===== src/rtl/vid_pattern_src.sv =====
// rtl/vid_pattern_src.sv - 1280x800 test-pattern video source (vs/hs/de + 8-bit RGB)
//
// Generates raster timing from two 11-bit counters (hcnt, vcnt) and a pixel
// colour from the pattern selected at each frame start. Every output is
// registered one clock after the counter state it represents.
//
// Ports:
//   I_pix_clk    pixel clock
//   I_rst_n      synchronous active-low reset
//   I_pat_sel    pattern select (0 solid, 1 bars, 2 ramp, 3 checker, 4 box,
//                5-7 solid); latched at frame start
//   I_solid_rgb  {R,G,B} used by the solid pattern; latched at frame start
//   O_vs/O_hs    active-high sync
//   O_de         data enable
//   O_data_r/g/b pixel colour, zero outside de
//   O_frame_cnt  completed-frame counter
module vid_pattern_src #(
    parameter int H_SYNC  = 100,
    parameter int H_BACK  = 80,
    parameter int H_VALID = 1280,
    parameter int H_TOTAL = 1520,
    parameter int V_SYNC  = 99,
    parameter int V_BACK  = 19,
    parameter int V_VALID = 800,
    parameter int V_TOTAL = 938,
    parameter int ZONE    = 53,
    parameter int BOX     = 64,
    parameter int BAR     = 160
) (
    input  logic        I_pix_clk,
    input  logic        I_rst_n,
    input  logic [2:0]  I_pat_sel,
    input  logic [23:0] I_solid_rgb,
    output logic        O_vs,
    output logic        O_hs,
    output logic        O_de,
    output logic [7:0]  O_data_r,
    output logic [7:0]  O_data_g,
    output logic [7:0]  O_data_b,
    output logic [15:0] O_frame_cnt
);

    localparam logic [10:0] H_SYNC_C  = 11'(H_SYNC);
    localparam logic [10:0] H_START_C = 11'(H_SYNC + H_BACK);
    localparam logic [10:0] H_END_C   = 11'(H_SYNC + H_BACK + H_VALID - 1);
    localparam logic [10:0] H_LAST_C  = 11'(H_TOTAL - 1);
    localparam logic [10:0] H_VALID_C = 11'(H_VALID);
    localparam logic [10:0] V_SYNC_C  = 11'(V_SYNC);
    localparam logic [10:0] V_START_C = 11'(V_SYNC + V_BACK);
    localparam logic [10:0] V_END_C   = 11'(V_SYNC + V_BACK + V_VALID - 1);
    localparam logic [10:0] V_LAST_C  = 11'(V_TOTAL - 1);
    localparam logic [10:0] V_VALID_C = 11'(V_VALID);
    localparam logic [10:0] ZONE_C    = 11'(ZONE);
    localparam logic [10:0] BOX_C     = 11'(BOX);
    localparam logic [10:0] BAR_C     = 11'(BAR);
    localparam logic [10:0] BX_STEP   = 11'd4;
    localparam logic [10:0] BY_STEP   = 11'd2;

    logic [10:0] hcnt;
    logic [10:0] vcnt;

    // Running position inside the current zone / bar, advanced per active pixel
    logic [10:0] zx;
    logic [10:0] zcol;
    logic [10:0] zy;
    logic [10:0] zrow;
    logic [10:0] bar_px;
    logic [2:0]  bar_idx;

    logic [2:0]  pat_l;
    logic [23:0] rgb_l;

    logic [10:0] bx;
    logic [10:0] by;
    logic        bx_pos;
    logic        by_pos;

    logic        h_act;
    logic        v_act;
    logic        de_c;
    logic        h_last;
    logic        v_last;
    logic        frame_start;
    logic [10:0] x;
    logic [10:0] y;
    logic [7:0]  gray;
    logic        in_box;
    logic [23:0] bar_rgb;
    logic [23:0] pix;

    always_comb begin
        h_act       = (hcnt >= H_START_C) && (hcnt <= H_END_C);
        v_act       = (vcnt >= V_START_C) && (vcnt <= V_END_C);
        de_c        = h_act && v_act;
        h_last      = (hcnt == H_LAST_C);
        v_last      = (vcnt == V_LAST_C);
        frame_start = (hcnt == 11'd0) && (vcnt == 11'd0);
        x           = hcnt - H_START_C;
        y           = vcnt - V_START_C;
        // x*51/256 approximates x/5 so the ramp spans 0..254 over 1280 pixels
        gray        = 8'((17'(x) * 17'd51) >> 8);
        in_box      = (x >= bx) && (x < bx + BOX_C) && (y >= by) && (y < by + BOX_C);
    end

    always_comb begin
        bar_rgb = 24'h000000;
        case (bar_idx)
            3'd0: bar_rgb = 24'hFFFFFF;
            3'd1: bar_rgb = 24'hFFFF00;
            3'd2: bar_rgb = 24'h00FFFF;
            3'd3: bar_rgb = 24'h00FF00;
            3'd4: bar_rgb = 24'hFF00FF;
            3'd5: bar_rgb = 24'hFF0000;
            3'd6: bar_rgb = 24'h0000FF;
            default: bar_rgb = 24'h000000;
        endcase
    end

    always_comb begin
        pix = rgb_l;
        case (pat_l)
            3'd1: pix = bar_rgb;
            3'd2: pix = {gray, gray, gray};
            3'd3: pix = (zcol[0] ^ zrow[0]) ? 24'hFFFFFF : 24'h000000;
            3'd4: pix = in_box ? 24'hFFFFFF : 24'h000000;
            default: pix = rgb_l;
        endcase
    end

    // Raster counters
    always_ff @(posedge I_pix_clk) begin
        if (!I_rst_n) begin
            hcnt <= 11'd0;
            vcnt <= 11'd0;
        end else begin
            hcnt <= h_last ? 11'd0 : hcnt + 11'd1;
            if (h_last) begin
                vcnt <= v_last ? 11'd0 : vcnt + 11'd1;
            end
        end
    end

    // Horizontal sub-counters are cleared one clock before the first active
    // pixel so they already describe x = 0 when that pixel is coloured.
    always_ff @(posedge I_pix_clk) begin
        if (!I_rst_n) begin
            zx      <= 11'd0;
            zcol    <= 11'd0;
            bar_px  <= 11'd0;
            bar_idx <= 3'd0;
        end else if (hcnt == H_START_C - 11'd1) begin
            zx      <= 11'd0;
            zcol    <= 11'd0;
            bar_px  <= 11'd0;
            bar_idx <= 3'd0;
        end else if (h_act) begin
            if (zx == ZONE_C - 11'd1) begin
                zx   <= 11'd0;
                zcol <= zcol + 11'd1;
            end else begin
                zx <= zx + 11'd1;
            end
            if (bar_px == BAR_C - 11'd1) begin
                bar_px <= 11'd0;
                if (bar_idx != 3'd7) begin
                    bar_idx <= bar_idx + 3'd1;
                end
            end else begin
                bar_px <= bar_px + 11'd1;
            end
        end
    end

    // Vertical sub-counters advance at the end of each line
    always_ff @(posedge I_pix_clk) begin
        if (!I_rst_n) begin
            zy   <= 11'd0;
            zrow <= 11'd0;
        end else if (h_last) begin
            if (vcnt == V_START_C - 11'd1) begin
                zy   <= 11'd0;
                zrow <= 11'd0;
            end else if (v_act) begin
                if (zy == ZONE_C - 11'd1) begin
                    zy   <= 11'd0;
                    zrow <= zrow + 11'd1;
                end else begin
                    zy <= zy + 11'd1;
                end
            end
        end
    end

    // Per-frame latches and box motion; a step that would push the box past
    // the active edge is replaced by a step in the opposite direction.
    always_ff @(posedge I_pix_clk) begin
        if (!I_rst_n) begin
            pat_l  <= 3'd0;
            rgb_l  <= 24'd0;
            bx     <= 11'd0;
            by     <= 11'd0;
            bx_pos <= 1'b1;
            by_pos <= 1'b1;
        end else if (frame_start) begin
            pat_l <= I_pat_sel;
            rgb_l <= I_solid_rgb;
            if (bx_pos) begin
                if (bx + BX_STEP + BOX_C <= H_VALID_C) begin
                    bx <= bx + BX_STEP;
                end else begin
                    bx_pos <= 1'b0;
                    bx     <= bx - BX_STEP;
                end
            end else begin
                if (bx >= BX_STEP) begin
                    bx <= bx - BX_STEP;
                end else begin
                    bx_pos <= 1'b1;
                    bx     <= bx + BX_STEP;
                end
            end
            if (by_pos) begin
                if (by + BY_STEP + BOX_C <= V_VALID_C) begin
                    by <= by + BY_STEP;
                end else begin
                    by_pos <= 1'b0;
                    by     <= by - BY_STEP;
                end
            end else begin
                if (by >= BY_STEP) begin
                    by <= by - BY_STEP;
                end else begin
                    by_pos <= 1'b1;
                    by     <= by + BY_STEP;
                end
            end
        end
    end

    // Output registers
    always_ff @(posedge I_pix_clk) begin
        if (!I_rst_n) begin
            O_vs        <= 1'b0;
            O_hs        <= 1'b0;
            O_de        <= 1'b0;
            O_data_r    <= 8'd0;
            O_data_g    <= 8'd0;
            O_data_b    <= 8'd0;
            O_frame_cnt <= 16'd0;
        end else begin
            O_vs <= (vcnt < V_SYNC_C);
            O_hs <= (hcnt < H_SYNC_C);
            O_de <= de_c;
            if (de_c) begin
                O_data_r <= pix[23:16];
                O_data_g <= pix[15:8];
                O_data_b <= pix[7:0];
            end else begin
                O_data_r <= 8'd0;
                O_data_g <= 8'd0;
                O_data_b <= 8'd0;
            end
            if (h_last && v_last) begin
                O_frame_cnt <= O_frame_cnt + 16'd1;
            end
        end
    end

endmodule


===== config.mk =====
export PLATFORM = asap7
export DESIGN_NAME = vid_pattern_src
export DESIGN_NICKNAME = d
export VERILOG_FILES = /design/src/rtl/vid_pattern_src.sv
export SDC_FILE = /design/constraint.sdc
export NUM_CORES = 1
export LEC_CHECK = 0
export ABC_CLOCK_PERIOD_IN_PS = 1265
export BUFFER_PORTS_ARGS = -buffer_cell BUFx2_ASAP7_75t_R
export CAP_MARGIN = 30
export CORE_MARGIN = 0.5
export CORE_UTILIZATION = 41
export CORNER = TC
export DETAILED_ROUTE_END_ITERATION = 12
export GPL_TIMING_DRIVEN = 0
export SLEW_MARGIN = 10
export SYNTH_ARGS = -nofsm -noshare
export SYNTH_HDL_FRONTEND = slang
export SYNTH_SLANG_ARGS = --single-unit

===== constraint.sdc =====
# times in ps, capacitances in fF
create_clock -name I_pix_clk -period 1265 [get_ports I_pix_clk]
set_input_delay 316.25 -clock I_pix_clk [delete_from_list [all_inputs] [get_ports I_pix_clk]]
set_output_delay 316.25 -clock I_pix_clk [all_outputs]
set_load 2 [all_outputs]

==> impl_metrics.csv, run 1 <==
group,metric,value,unit
status,status,"finished clean",
detailed_routing,m2_length,1320,um
power_and_ir_drop,powerDensity,2350,nW/um^2
die,initial_utilization,41.3,%
timing,hold_viol,0,
yosys,synth_commonest_cells,"151 x DFFHQNx1, 122 x NAND2x1, 115 x INVx1",
timing,worstMarginPinSlew,149,ps
final_layout,n_antenna_cell,0,
final_layout,n_fill_cell,1803,
global_routing,first_global_vias,9277,
yosys,yosys_register_bits,151,
yosys,synth_ff_type,"DFFHQNx1",
clock_tree,clock-sinks,151,
yosys,synth_top_area_share,30.6,%
yosys,synthArstFlopShare,0,%
yosys,synthTopCellsByArea,"DFFHQNx1 31%, NAND2x1 7.4%, XNOR2x2 6.9%",
setup_path,critPathRequiredTime,1342,ps
detailed_routing,drt_wl_total,2930,um
setup_path,worstPathMaxFanout,10,
setup_path,crit_path_frequent_cell,"MAJx2",
final_layout,layout-drive-gt1-share,39.0,%
detailed_routing,dr_wl_m3,1390,um
clock_tree,cts_root_buf,"BUFx4",
power_and_ir_drop,p_leak,0.162,uW
power_and_ir_drop,peakVddDrop,0.000848,V
clock_tree,cts_setup_buffers,0,
worst_hold_path,worst_hold_startpoint,"bar_idx[2]",
die,num_rows,69,
final_layout,area_delta_synth_final,11.0,%
power_and_ir_drop,power,376,uW
yosys,ys_seq_area_share,30.6,%
timing,finalMaxSlewViolations,0,
timing,timing.slew.headroom,53.4,%
clock_tree,cts_buffer_depth,2,
clock_tree,cts_tree,"built",
timing,min_period,770,ps
yosys,synth_top_area_cell,"DFFHQNx1",
clock_tree,post_cts_resized,0,
global_routing,grt_max_degree,17,
job,cap_viol_max_count,0,
final_layout,seqCellArea,44.0,um^2
detailed_routing,dr_wl_m4,186,um
die,dieArea,389,um^2
timing,worst_clock_skew,5.84,ps
detailed_routing,drc,0,
final_layout,design_area,160,um^2
yosys,ys_warn_count,1,
setup_path,r2r-start,"hcnt[3]",
yosys,yosysMostFrequentCell,"DFFHQNx1",
timing,fmax,1.30,GHz
detailed_routing,via_count,10300,
yosys,avgSynthCellArea,0.122,um^2
setup_path,worstSetupPathType,"reg2reg",
yosys,syn_inst,1175,
final_layout,nNetsFinal,1303,
timing,fin_setup_tns,0,ps
final_layout,post-route-util,45.9,%
yosys,netlist_area,144,um^2
setup_path,startpoint,"hcnt[3]",
clock_tree,clk_latency,86,ps
detailed_routing,dr.pass1.iters,4,
final_layout,multi_input_area,89.7,um^2
setup_path,crit_family,"adder cells",
clock_tree,cts_made_buffers,17,
setup_path,cp_num_buf_inv,2,
global_routing,globalRouteTotalUtil,9.23,%
place,port_buffers,71,
clock_tree,path_clk_slew,16,ps
detailed_routing,wl_per_cell,2.07,um
die,die-height,19.7,um
yosys,synth_cell_types,38,
setup_path,end_kind,"register",
die,die_w,19.7,um
global_routing,grt_pass1_wl,4620,um
clock_tree,h-tree-depth,4,
clock_tree,cts_hold_buf,0,
die,core_area,348,um^2
setup_path,arrival,848,ps
worst_hold_path,min-delay-path-class,"reg2reg",
detailed_routing,drtIter0Drc,259,
timing,rsz0062_at_grt,"false",
yosys,synth_fp_nets,1213,
setup_path,cp-start-kind,"register",
detailed_routing,vias_per_cell,7.26,
die,io-pin-count,72,
place,gp_congestion,0.561,
place,post_dp_cell_area,153,um^2
global_routing,grt_overflow,0,
place,dp_hpwl,2240,um
setup_path,max_stage_delay,126,ps
timing,setup_viol,0,
setup_path,cp_slowest_cell,"FAx1",
timing,period_share,60.9,%
setup_path,cp_cell_sequence,"BUFx2 > AO21x1 > NAND2x1 > NAND2x1 > OAI21x1 > AND2x2 > AO221x1 > FAx1 > AND2x2 > AO21x1 > BUFx2 > FAx1 > MAJx2 > MAJx2 > MAJx2 > MAJx2 > XOR2x2 > AND2x2 > OA211x2",
detailed_routing,ant_nets,0,
## cells by family (layout without fill, tap and decap cells)
| family | Yosys count | in the layout | synth area share, % |
|---|---|---|---|
| XOR/XNOR | 82 | 82 | 9.16 |
| flip-flops | 151 | 151 | 30.6 |
| adder cells (fa/ha/maj) | 24 | 24 | 2.65 |
| AND/OR/NAND/NOR | 476 | 476 | 29.9 |
| buffers and inverters | 184 | 286 | 7.02 |
| AO/OA/AOI/OAI | 258 | 258 | 20.7 |
## worst paths after layout
| path | to | slack, ps | cells after the start |
|---|---|---|---|
| max | O_data_b[5] | 495 | 19 |
| min | bar_idx[2] | 61 | 1 |
| max reg2reg | O_data_b[5] | 495 | 19 |
| min reg2reg | bar_idx[2] | 61 | 1 |
## stage by stage
stage	worst slack [ps]	hold slack, ps	instances
after global placement	502	62.5	1384
after detailed placement	499	63.9	1384
after floorplan	562	54.5	1175
after global routing	469	65.2	1415
final	495	61.2	1415
after CTS	497	64.0	1415
## sequential cells by signal (all words and copies together) (netlist names), 3 cells and up
signal       flops
rgb_l           24
O_data_r         8
pat_l            3
bar_px          11
O_data_b         8
vcnt            11
hcnt            11
O_data_g         8
bar_idx          3
by              10
O_frame_cnt     16
zy              11
bx               9
zx              11
## per-layer routing
metal | track usage [%] | up-vias | part of all wire, %
M1 | - | 4211 | -
M2 | 22.9 | 5645 | 45
M3 | 18.0 | 382 | 47
M4 | 2.18 | 29 | 6.3
M5 | 1.89 | 0 | 1.3
M6 | 0 | 0 | 0
M7 | 0 | - | 0
## worst reg2reg max path, stage by stage (launching register included)
cell      delay [ps]
DFFHQNx1          77
BUFx2             47
AO21x1            41
NAND2x1           29
NAND2x1           33
OAI21x1           24
AND2x2            25
AO221x1           37
FAx1             126
AND2x2            40
AO21x1            24
BUFx2             24
FAx1              35
MAJx2             41
MAJx2             27
MAJx2             25
MAJx2             24
XOR2x2            27
AND2x2            23
OA211x2           33
## where the power goes
part / internal [uW] / switching, uW
Combinational: 29.1 / 34.2
Clock: 102 / 58.0
Sequential: 148 / 3.57
## layout make-up
class | instances | share of cell area [%]
sequential | 151 | 27.6
tap | 138 | 2.52
multi-input combinational | 840 | 56.2
buffer | 69 | 3.17
timing repair buffer | 71 | 3.24
inverter | 115 | 3.15
clock inverter | 4 | 0.356
clock buffer | 27 | 3.81
## cell usage in the layout, fill, tap and decap left out, types with 5 or more instances in the layout
cell type,synthesis,routed
AO32x1,6,6
INVx1,115,115
AOI21x1,16,16
BUFx10,0,19
XOR2x2,19,19
NAND2x1,122,122
OR3x1,57,57
AND5x1,5,5
NOR2x1,33,33
OR4x1,31,31
AND4x1,16,16
OA21x2,47,47
DFFHQNx1,151,151
XNOR2x2,62,62
OA211x2,67,67
AND3x1,91,91
BUFx2,67,138
OAI21x1,35,35
AO21x1,49,49
MAJx2,15,15
AO221x1,13,13
FAx1,9,9
OR2x2,38,38
AND2x2,70,70
OR5x1,10,10
Note: power is estimated with default switching activity, not from simulation.
==> inputs of run 2 (changes only) <==
- ABC_CLOCK_PERIOD_IN_PS: 1265 -> 630
- clock period: 1265 -> 630 ps (I/O delays scaled with it)
==> run 2 against run 1 <==
Effect of this change:
- worst hold slack got worse by 1.4 ps
- critical path depth fell by 1
- non-clock buffer count rose by 30
- sequential power rose by 100%
- worst setup slack got worse by 480 ps
- cell area rose by 2.2%
- register-to-register slack got worse by 480 ps
- fmax rose by 24%
- first-iteration DRC count rose by 1.5%
- die area did not move
- largest power group unchanged
==> impl_metrics.csv, run 2 (same netlist as run 1, synthesis figures left out) <==
group,metric,value,unit
detailed_routing,drc,0,
final_layout,n_antenna_cell,0,
clock_tree,path_clk_slew,18,ps
place,gp_congestion,0.568,
power_and_ir_drop,p_leak,0.170,uW
clock_tree,cts_made_buffers,17,
timing,hold-worst-slack,59.8,ps
detailed_routing,wl_per_cell,2.08,um
die,dieArea,389,um^2
final_layout,nNetsFinal,1333,
clock_tree,cts_tree,"built",
timing,rsz0062_at_grt,"true",
timing,finalWorstSetupSlack,10.3,ps
detailed_routing,drt_wl_total,3010,um
place,place_inst,1384,
clock_tree,cts_root_buf,"BUFx4",
detailed_routing,dr.pass1.iters,4,
setup_path,worstSetupPathType,"reg2reg",
final_layout,top_register,"rgb_l",
final_layout,layout_commonest_cell,"DFFHQNx1",
setup_path,critPathRequiredTime,707,ps
die,die-height,19.7,um
detailed_routing,vias_per_cell,7.28,
timing,fmax,1.61,GHz
detailed_routing,drtIter0Drc,263,
timing,fin_setup_tns,0,ps
die,core_area,348,um^2
power_and_ir_drop,powerDensity,4720,nW/um^2
final_layout,fin_cells,1446,
timing,timing.slew.headroom,70.4,%
clock_tree,clock-sinks,151,
timing,min_period,620,ps
global_routing,grt_overflow,0,
place,port_buffers,71,
final_layout,reg_top3,"rgb_l: 24 flops, O_frame_cnt: 16 flops",
die,io-pin-count,72,
timing,setup_viol,0,
final_layout,n_fill_cell,1808,
clock_tree,clk_latency,86,ps
timing,worst_clock_skew,5.89,ps
final_layout,mostFrequentLayoutCells,"149 x DFFHQNx1, 134 x BUFx2, 120 x NAND2x1, 113 x INVx1, 91 x AND3x1",
die,num_rows,69,
clock_tree,cts_buffer_depth,2,
setup_path,end_kind,"register",
clock_tree,h-tree-depth,4,
final_layout,area_delta_synth_final,13.5,%
timing,hold_viol,0,
worst_hold_path,min-delay-path-class,"reg2reg",
die,die_w,19.7,um
final_layout,layout-drive-gt1-share,41.1,%
global_routing,grt_max_degree,17,
timing,worstMarginPinSlew,94.7,ps
global_routing,first_global_vias,9349,
timing,period_share,98.4,%
global_routing,globalRouteTotalUtil,9.41,%
status,status,"finished clean",
die,initial_utilization,41.3,%
setup_path,arrival,697,ps
clock_tree,cts_hold_buf,0,
job,cap_viol_max_count,0,
detailed_routing,ant_nets,0,
place,post-place-ws,-84.0,ps
timing,finalMaxSlewViolations,0,
final_layout,largest_reg_flops,24,
detailed_routing,via_count,10500,
place,dp_hpwl,2260,um
setup_path,worstPathMaxFanout,5,
setup_path,cp-start-kind,"register",
global_routing,grt_pass1_wl,4710,um
power_and_ir_drop,peakVddDrop,0.00185,V
## run 2: changes by cell type in the layout (fill, tap and decap cells not counted), moves of 3 or more
cell	before	now
BUFx3	2	35
BUFx2	138	134
AND2x4	0	4
BUFx6f	0	3
AND2x2	70	66
## run 2: final timing paths
path	slack (ps)	start	endpoint	cells past startpoint
setup / recovery	10	hcnt[3]	O_data_g[5]	18
hold / removal	60	bar_idx[2]	bar_idx[2]	1
setup reg to reg	10	hcnt[3]	O_data_g[5]	18
hold reg to reg	60	bar_idx[2]	bar_idx[2]	1
## run 2: what timing repair did
action,in CTS,in global routing
gates resized for setup,5,3
pin swaps,14,16
setup buffers,18,14
endpoints found under the setup margin,21,15
## run 2: per-stage QoR
stage	utilization [%]	power, uW	cell area [um^2]
floorplan	-	423	144
global placement	44.1	442	153
detailed placement	44.1	442	153
CTS	46.5	772	162
global route	46.9	790	163
finish	46.9	771	163
## run 2: final cells by class
type | count | area (um^2) | share of cell area [%]
inverters | 115 | 5.06 | 3.10
clock inverters | 4 | 0.539 | 0.331
plain buffers | 67 | 5.15 | 3.15
well taps | 138 | 4.02 | 2.47
clock buffers | 28 | 6.34 | 3.89
repair buffers | 103 | 7.98 | 4.89
multi-input cells | 840 | 90.0 | 55.2
flip-flops and latches | 151 | 44.1 | 27.0
## run 2: power breakdown
part | switching [uW] | leakage (uW) | internal [uW]
logic | 70.2 | 0.126 | 63.4
registers | 7.28 | 0.0334 | 298
clock network | 117 | 0.0100 | 215
## run 2: worst max-delay path, stage by stage, from the launching register on
cell	delay (ps)
DFFHQNx2	72
BUFx6f	26
AO21x2	31
NAND2x2	25
AND2x4	24
OAI21x1	13
AND2x2	23
AO221x1	36
FAx1	73
AND2x2	37
AO21x2	31
FAx1	32
MAJx2	33
MAJx2	25
MAJx2	24
MAJx2	24
XOR2x2	27
AND2x4	20
OA211x2	31
## run 2: per-layer routing
metal / GRT usage, % / wire [um] / vias to the layer above
M1: - / - / 4272
M2: 23.8 / 1330 / 5787
M3: 18.3 / 1450 / 444
M4: 1.96 / 197 / 31
M5: 1.75 / 36 / 0
M6: 0 / 0 / 0
M7: 0 / 0 / -
==> inputs of run 3 (changes only) <==
- ABC_AREA: default -> 1
- CAP_MARGIN: 30 -> default
- CTS_CLUSTER_SIZE: default -> 14
==> run 3 against run 2 <==
Effect of this change:
- non-clock buffer count down 39
- worst setup slack gained 14 ps
- power rose by 1.7%
- clock power fell by 8.4%
- clock skew grew 0.35 ps
- largest power group is now sequential cells
- cell area grew 3.2%
- critical path depth is 4 higher
- area after synthesis up 5.0%
- via count up 0.89%
- worst hold slack gained 4.1 ps
- sequential share of layout area is 0.85 points lower
- combinational power rose by 26%
==> impl_metrics.csv, run 3 <==
group,metric,value,unit
final_layout,multi_input_area,93.9,um^2
timing,setup_viol,0,
clock_tree,path_clk_slew,17,ps
clock_tree,h-tree-depth,4,
die,io-pin-count,72,
setup_path,end_kind,"register",
yosys,synth_commonest_cells,"216 x INVx1, 151 x DFFHQNx1, 130 x NOR2x1",
clock_tree,clk_latency,88,ps
setup_path,critPathRequiredTime,702,ps
clock_tree,clock-sinks,151,
final_layout,n_fill_cell,1924,
power_and_ir_drop,seq_power_share,39.8,%
timing,worst_clock_skew,6.24,ps
final_layout,n_antenna_cell,0,
die,initial_utilization,41.8,%
global_routing,grt_pass1_wl,4800,um
clock_tree,cts_tree,"built",
status,status,"finished clean",
setup_path,reg2reg_slack,24,ps
yosys,ys_seq_area_share,29.2,%
final_layout,layout-drive-gt1-share,30.8,%
final_layout,design_area,168,um^2
timing,finalMaxSlewViolations,0,
timing,period_share,96.1,%
yosys,synth_ff_type,"DFFHQNx1",
final_layout,nNetsFinal,1458,
clock_tree,cts_hold_buf,0,
setup_path,cp-start-kind,"register",
timing,rsz0062_at_grt,"true",
yosys,synth_cell_types,42,
die,dieArea,407,um^2
yosys,synth_fp_nets,1348,
setup_path,crit_family,"compound AO/OA/AOI/OAI gates",
detailed_routing,drc,0,
place,dp_hpwl,2330,um
global_routing,first_global_vias,9948,
clock_tree,cts_buffer_depth,2,
yosys,avgSynthCellArea,0.115,um^2
place,post-place-ws,-55.0,ps
power_and_ir_drop,swShare,28.9,%
timing,finalWorstSetupSlack,24.4,ps
power_and_ir_drop,pwr-share-clk,38.7,%
final_layout,top_register,"rgb_l",
final_layout,area_delta_synth_final,11.6,%
setup_path,reg2reg_to,"O_data_b[6]",
setup_path,worst-path-stages,22,
die,die-height,20.2,um
global_routing,globalRouteTotalUtil,9.08,%
detailed_routing,drtIter0Drc,187,
clock_tree,cts_made_buffers,17,
die,core_area,361,um^2
power_and_ir_drop,power.internal,557,uW
yosys,netlist_area,151,um^2
detailed_routing,via_count,10600,
final_layout,layout_commonest_cell,"INVx1",
place,port_buffers,71,
detailed_routing,wl_per_cell,1.89,um
setup_path,startpoint,"hcnt[3]",
yosys,yosys_register_bits,151,
clock_tree,cts_root_buf,"BUFx4",
yosys,syn_inst,1310,
timing,min_period,606,ps
die,num_rows,70,
detailed_routing,drt_wl_total,2970,um
die,die_w,20.2,um
detailed_routing,ant_nets,0,
place,gp_congestion,0.572,
power_and_ir_drop,p_leak,0.165,uW
power_and_ir_drop,powerDensity,4650,nW/um^2
job,cap_viol_max_count,0,
power_and_ir_drop,peakVddDrop,0.00173,V
timing,timing.slew.headroom,59.9,%
yosys,synth_top_area_cell,"DFFHQNx1",
final_layout,largest_reg_flops,24,
setup_path,cp_num_buf_inv,6,
yosys,yosysMostFrequentCell,"INVx1",
power_and_ir_drop,power.share.combinational,21.5,%
setup_path,max_stage_delay,76,ps
final_layout,mostFrequentLayoutCells,"215 x INVx1, 150 x DFFHQNx1, 129 x NOR2x1, 127 x NAND2x1, 103 x BUFx2",
timing,worstMarginPinSlew,128,ps
yosys,synth_top_area_share,29.2,%
timing,fmax,1.65,GHz
detailed_routing,dr.pass1.iters,3,
yosys,ys_warn_count,1,
worst_hold_path,min-delay-path-class,"reg2reg",
global_routing,grt_max_degree,17,
detailed_routing,vias_per_cell,6.76,
setup_path,cp_slowest_cell,"DFFHQNx2",
place,post_dp_cell_area,160,um^2
final_layout,seqCellArea,44.0,um^2
setup_path,cp_cell_sequence,"NAND2x2 > BUFx3 > NAND2x1 > OAI21x1 > INVx1 > NOR2x1 > INVx1 > AND2x2 > AO21x1 > INVx1 > AO32x1 > FAx1 > BUFx3 > XOR2x2 > AO21x1 > INVx1 > OAI21x1 > NAND2x1 > OAI21x1 > NOR2x1 > OAI21x1 > AOI21x1",
setup_path,crit_path_end,"O_data_b[6]",
setup_path,rr_worst_depth,22,
global_routing,grt_overflow,0,
setup_path,worstSetupPathType,"reg2reg",
power_and_ir_drop,p_switching,227,uW
final_layout,reg_top3,"rgb_l: 24 flops, O_frame_cnt: 16 flops",
setup_path,arrival,677,ps
yosys,synthTopCellsByArea,"DFFHQNx1 29%, NOR2x1 7.5%, NAND2x1 7.5%",
power_and_ir_drop,power,784,uW
yosys,synthArstFlopShare,0,%
timing,hold_viol,0,
setup_path,worstPathMaxFanout,7,
setup_path,r2r-start,"hcnt[3]",
## run 3: changes by cell type after synthesis, moves of 32 or more
cell	change
OA211x2	-34
XNOR2x2	-52
AO21x1	+33
INVx1	+101
OR3x1	-36
NOR2x1	+97
OR2x2	-32
AOI21x1	+59
BUFx2	-34
## run 3: power groups by stage
stage               Combinational [uW]  Sequential [uW]  Clock [uW]
floorplan                          147              320           0
global placement                   166              321           0
detailed placement                 166              321           0
CTS                                167              312         307
global route                       177              312         316
finish                             169              312         304
## run 3: cell families (layout without fill, tap and decap cells)
logic type / after synthesis / in the layout / share of synthesized area (%)
compound gates: 341 / 341 / 24.5
xor+xnor: 59 / 59 / 6.28
flops: 151 / 151 / 29.2
fa+ha+maj: 14 / 14 / 1.65
buf+inv: 264 / 387 / 8.71
simple gates: 481 / 481 / 29.6
## run 3: repair_timing
action,CTS,global route
cloned,0,0
setup endpoints to repair,18,15
resized for setup,2,7
setup buffers,4,16
endpoints found under the hold margin,0,0
pin swaps,3,17
## run 3: stage by stage
step / utilization (%) / hold WS [ps] / instances / setup TNS [ps]
floorplan: - / 62.8 / 1310 / 0
global placement: 44.3 / 66.0 / 1521 / -507
detailed placement: 44.3 / 66.5 / 1521 / -579
CTS: 46.2 / 64.8 / 1557 / 0
global route: 46.6 / 65.6 / 1573 / -12.3
finish: 46.6 / 63.9 / 1573 / 0
## run 3: how the worst min path moves through the flow
stage              start     endpoint  slack, ps  depth (start not counted)
3_3_place_gp       zx[3]        zx[3]         66                          2
5_1_grt         rgb_l[8]  O_data_g[0]         66                          2
3_5_place_dp       zx[8]        zx[8]         66                          2
4_1_cts         rgb_l[9]  O_data_g[1]         65                          2
2_1_floorplan      zx[8]        zx[8]         63                          2
6_report       rgb_l[15]  O_data_g[7]         64                          2
## run 3: cell type report
class / count / share of cell area [%]
timing repair buffer: 91 / 4.11
multi-input combinational: 895 / 55.8
clock buffer: 24 / 3.07
sequential: 151 / 26.1
inverter: 224 / 5.94
clock inverter: 8 / 0.606
buffer: 40 / 1.94
tap: 140 / 2.42
## run 3: per-layer routing
metal	up-vias	wire length [um]	GRT usage, %
M6	0	0	0
M2	5748	1280	21.5
M3	361	1490	18.8
M5	0	45	1.58
M1	4471	-	-
M7	-	0	0
M4	48	163	2.11
## run 3: tightest hold or removal path, cell delays in order, from the launching register on
cell      delay (ps)
DFFHQNx1          54
AO21x1            21
AOI21x1            8
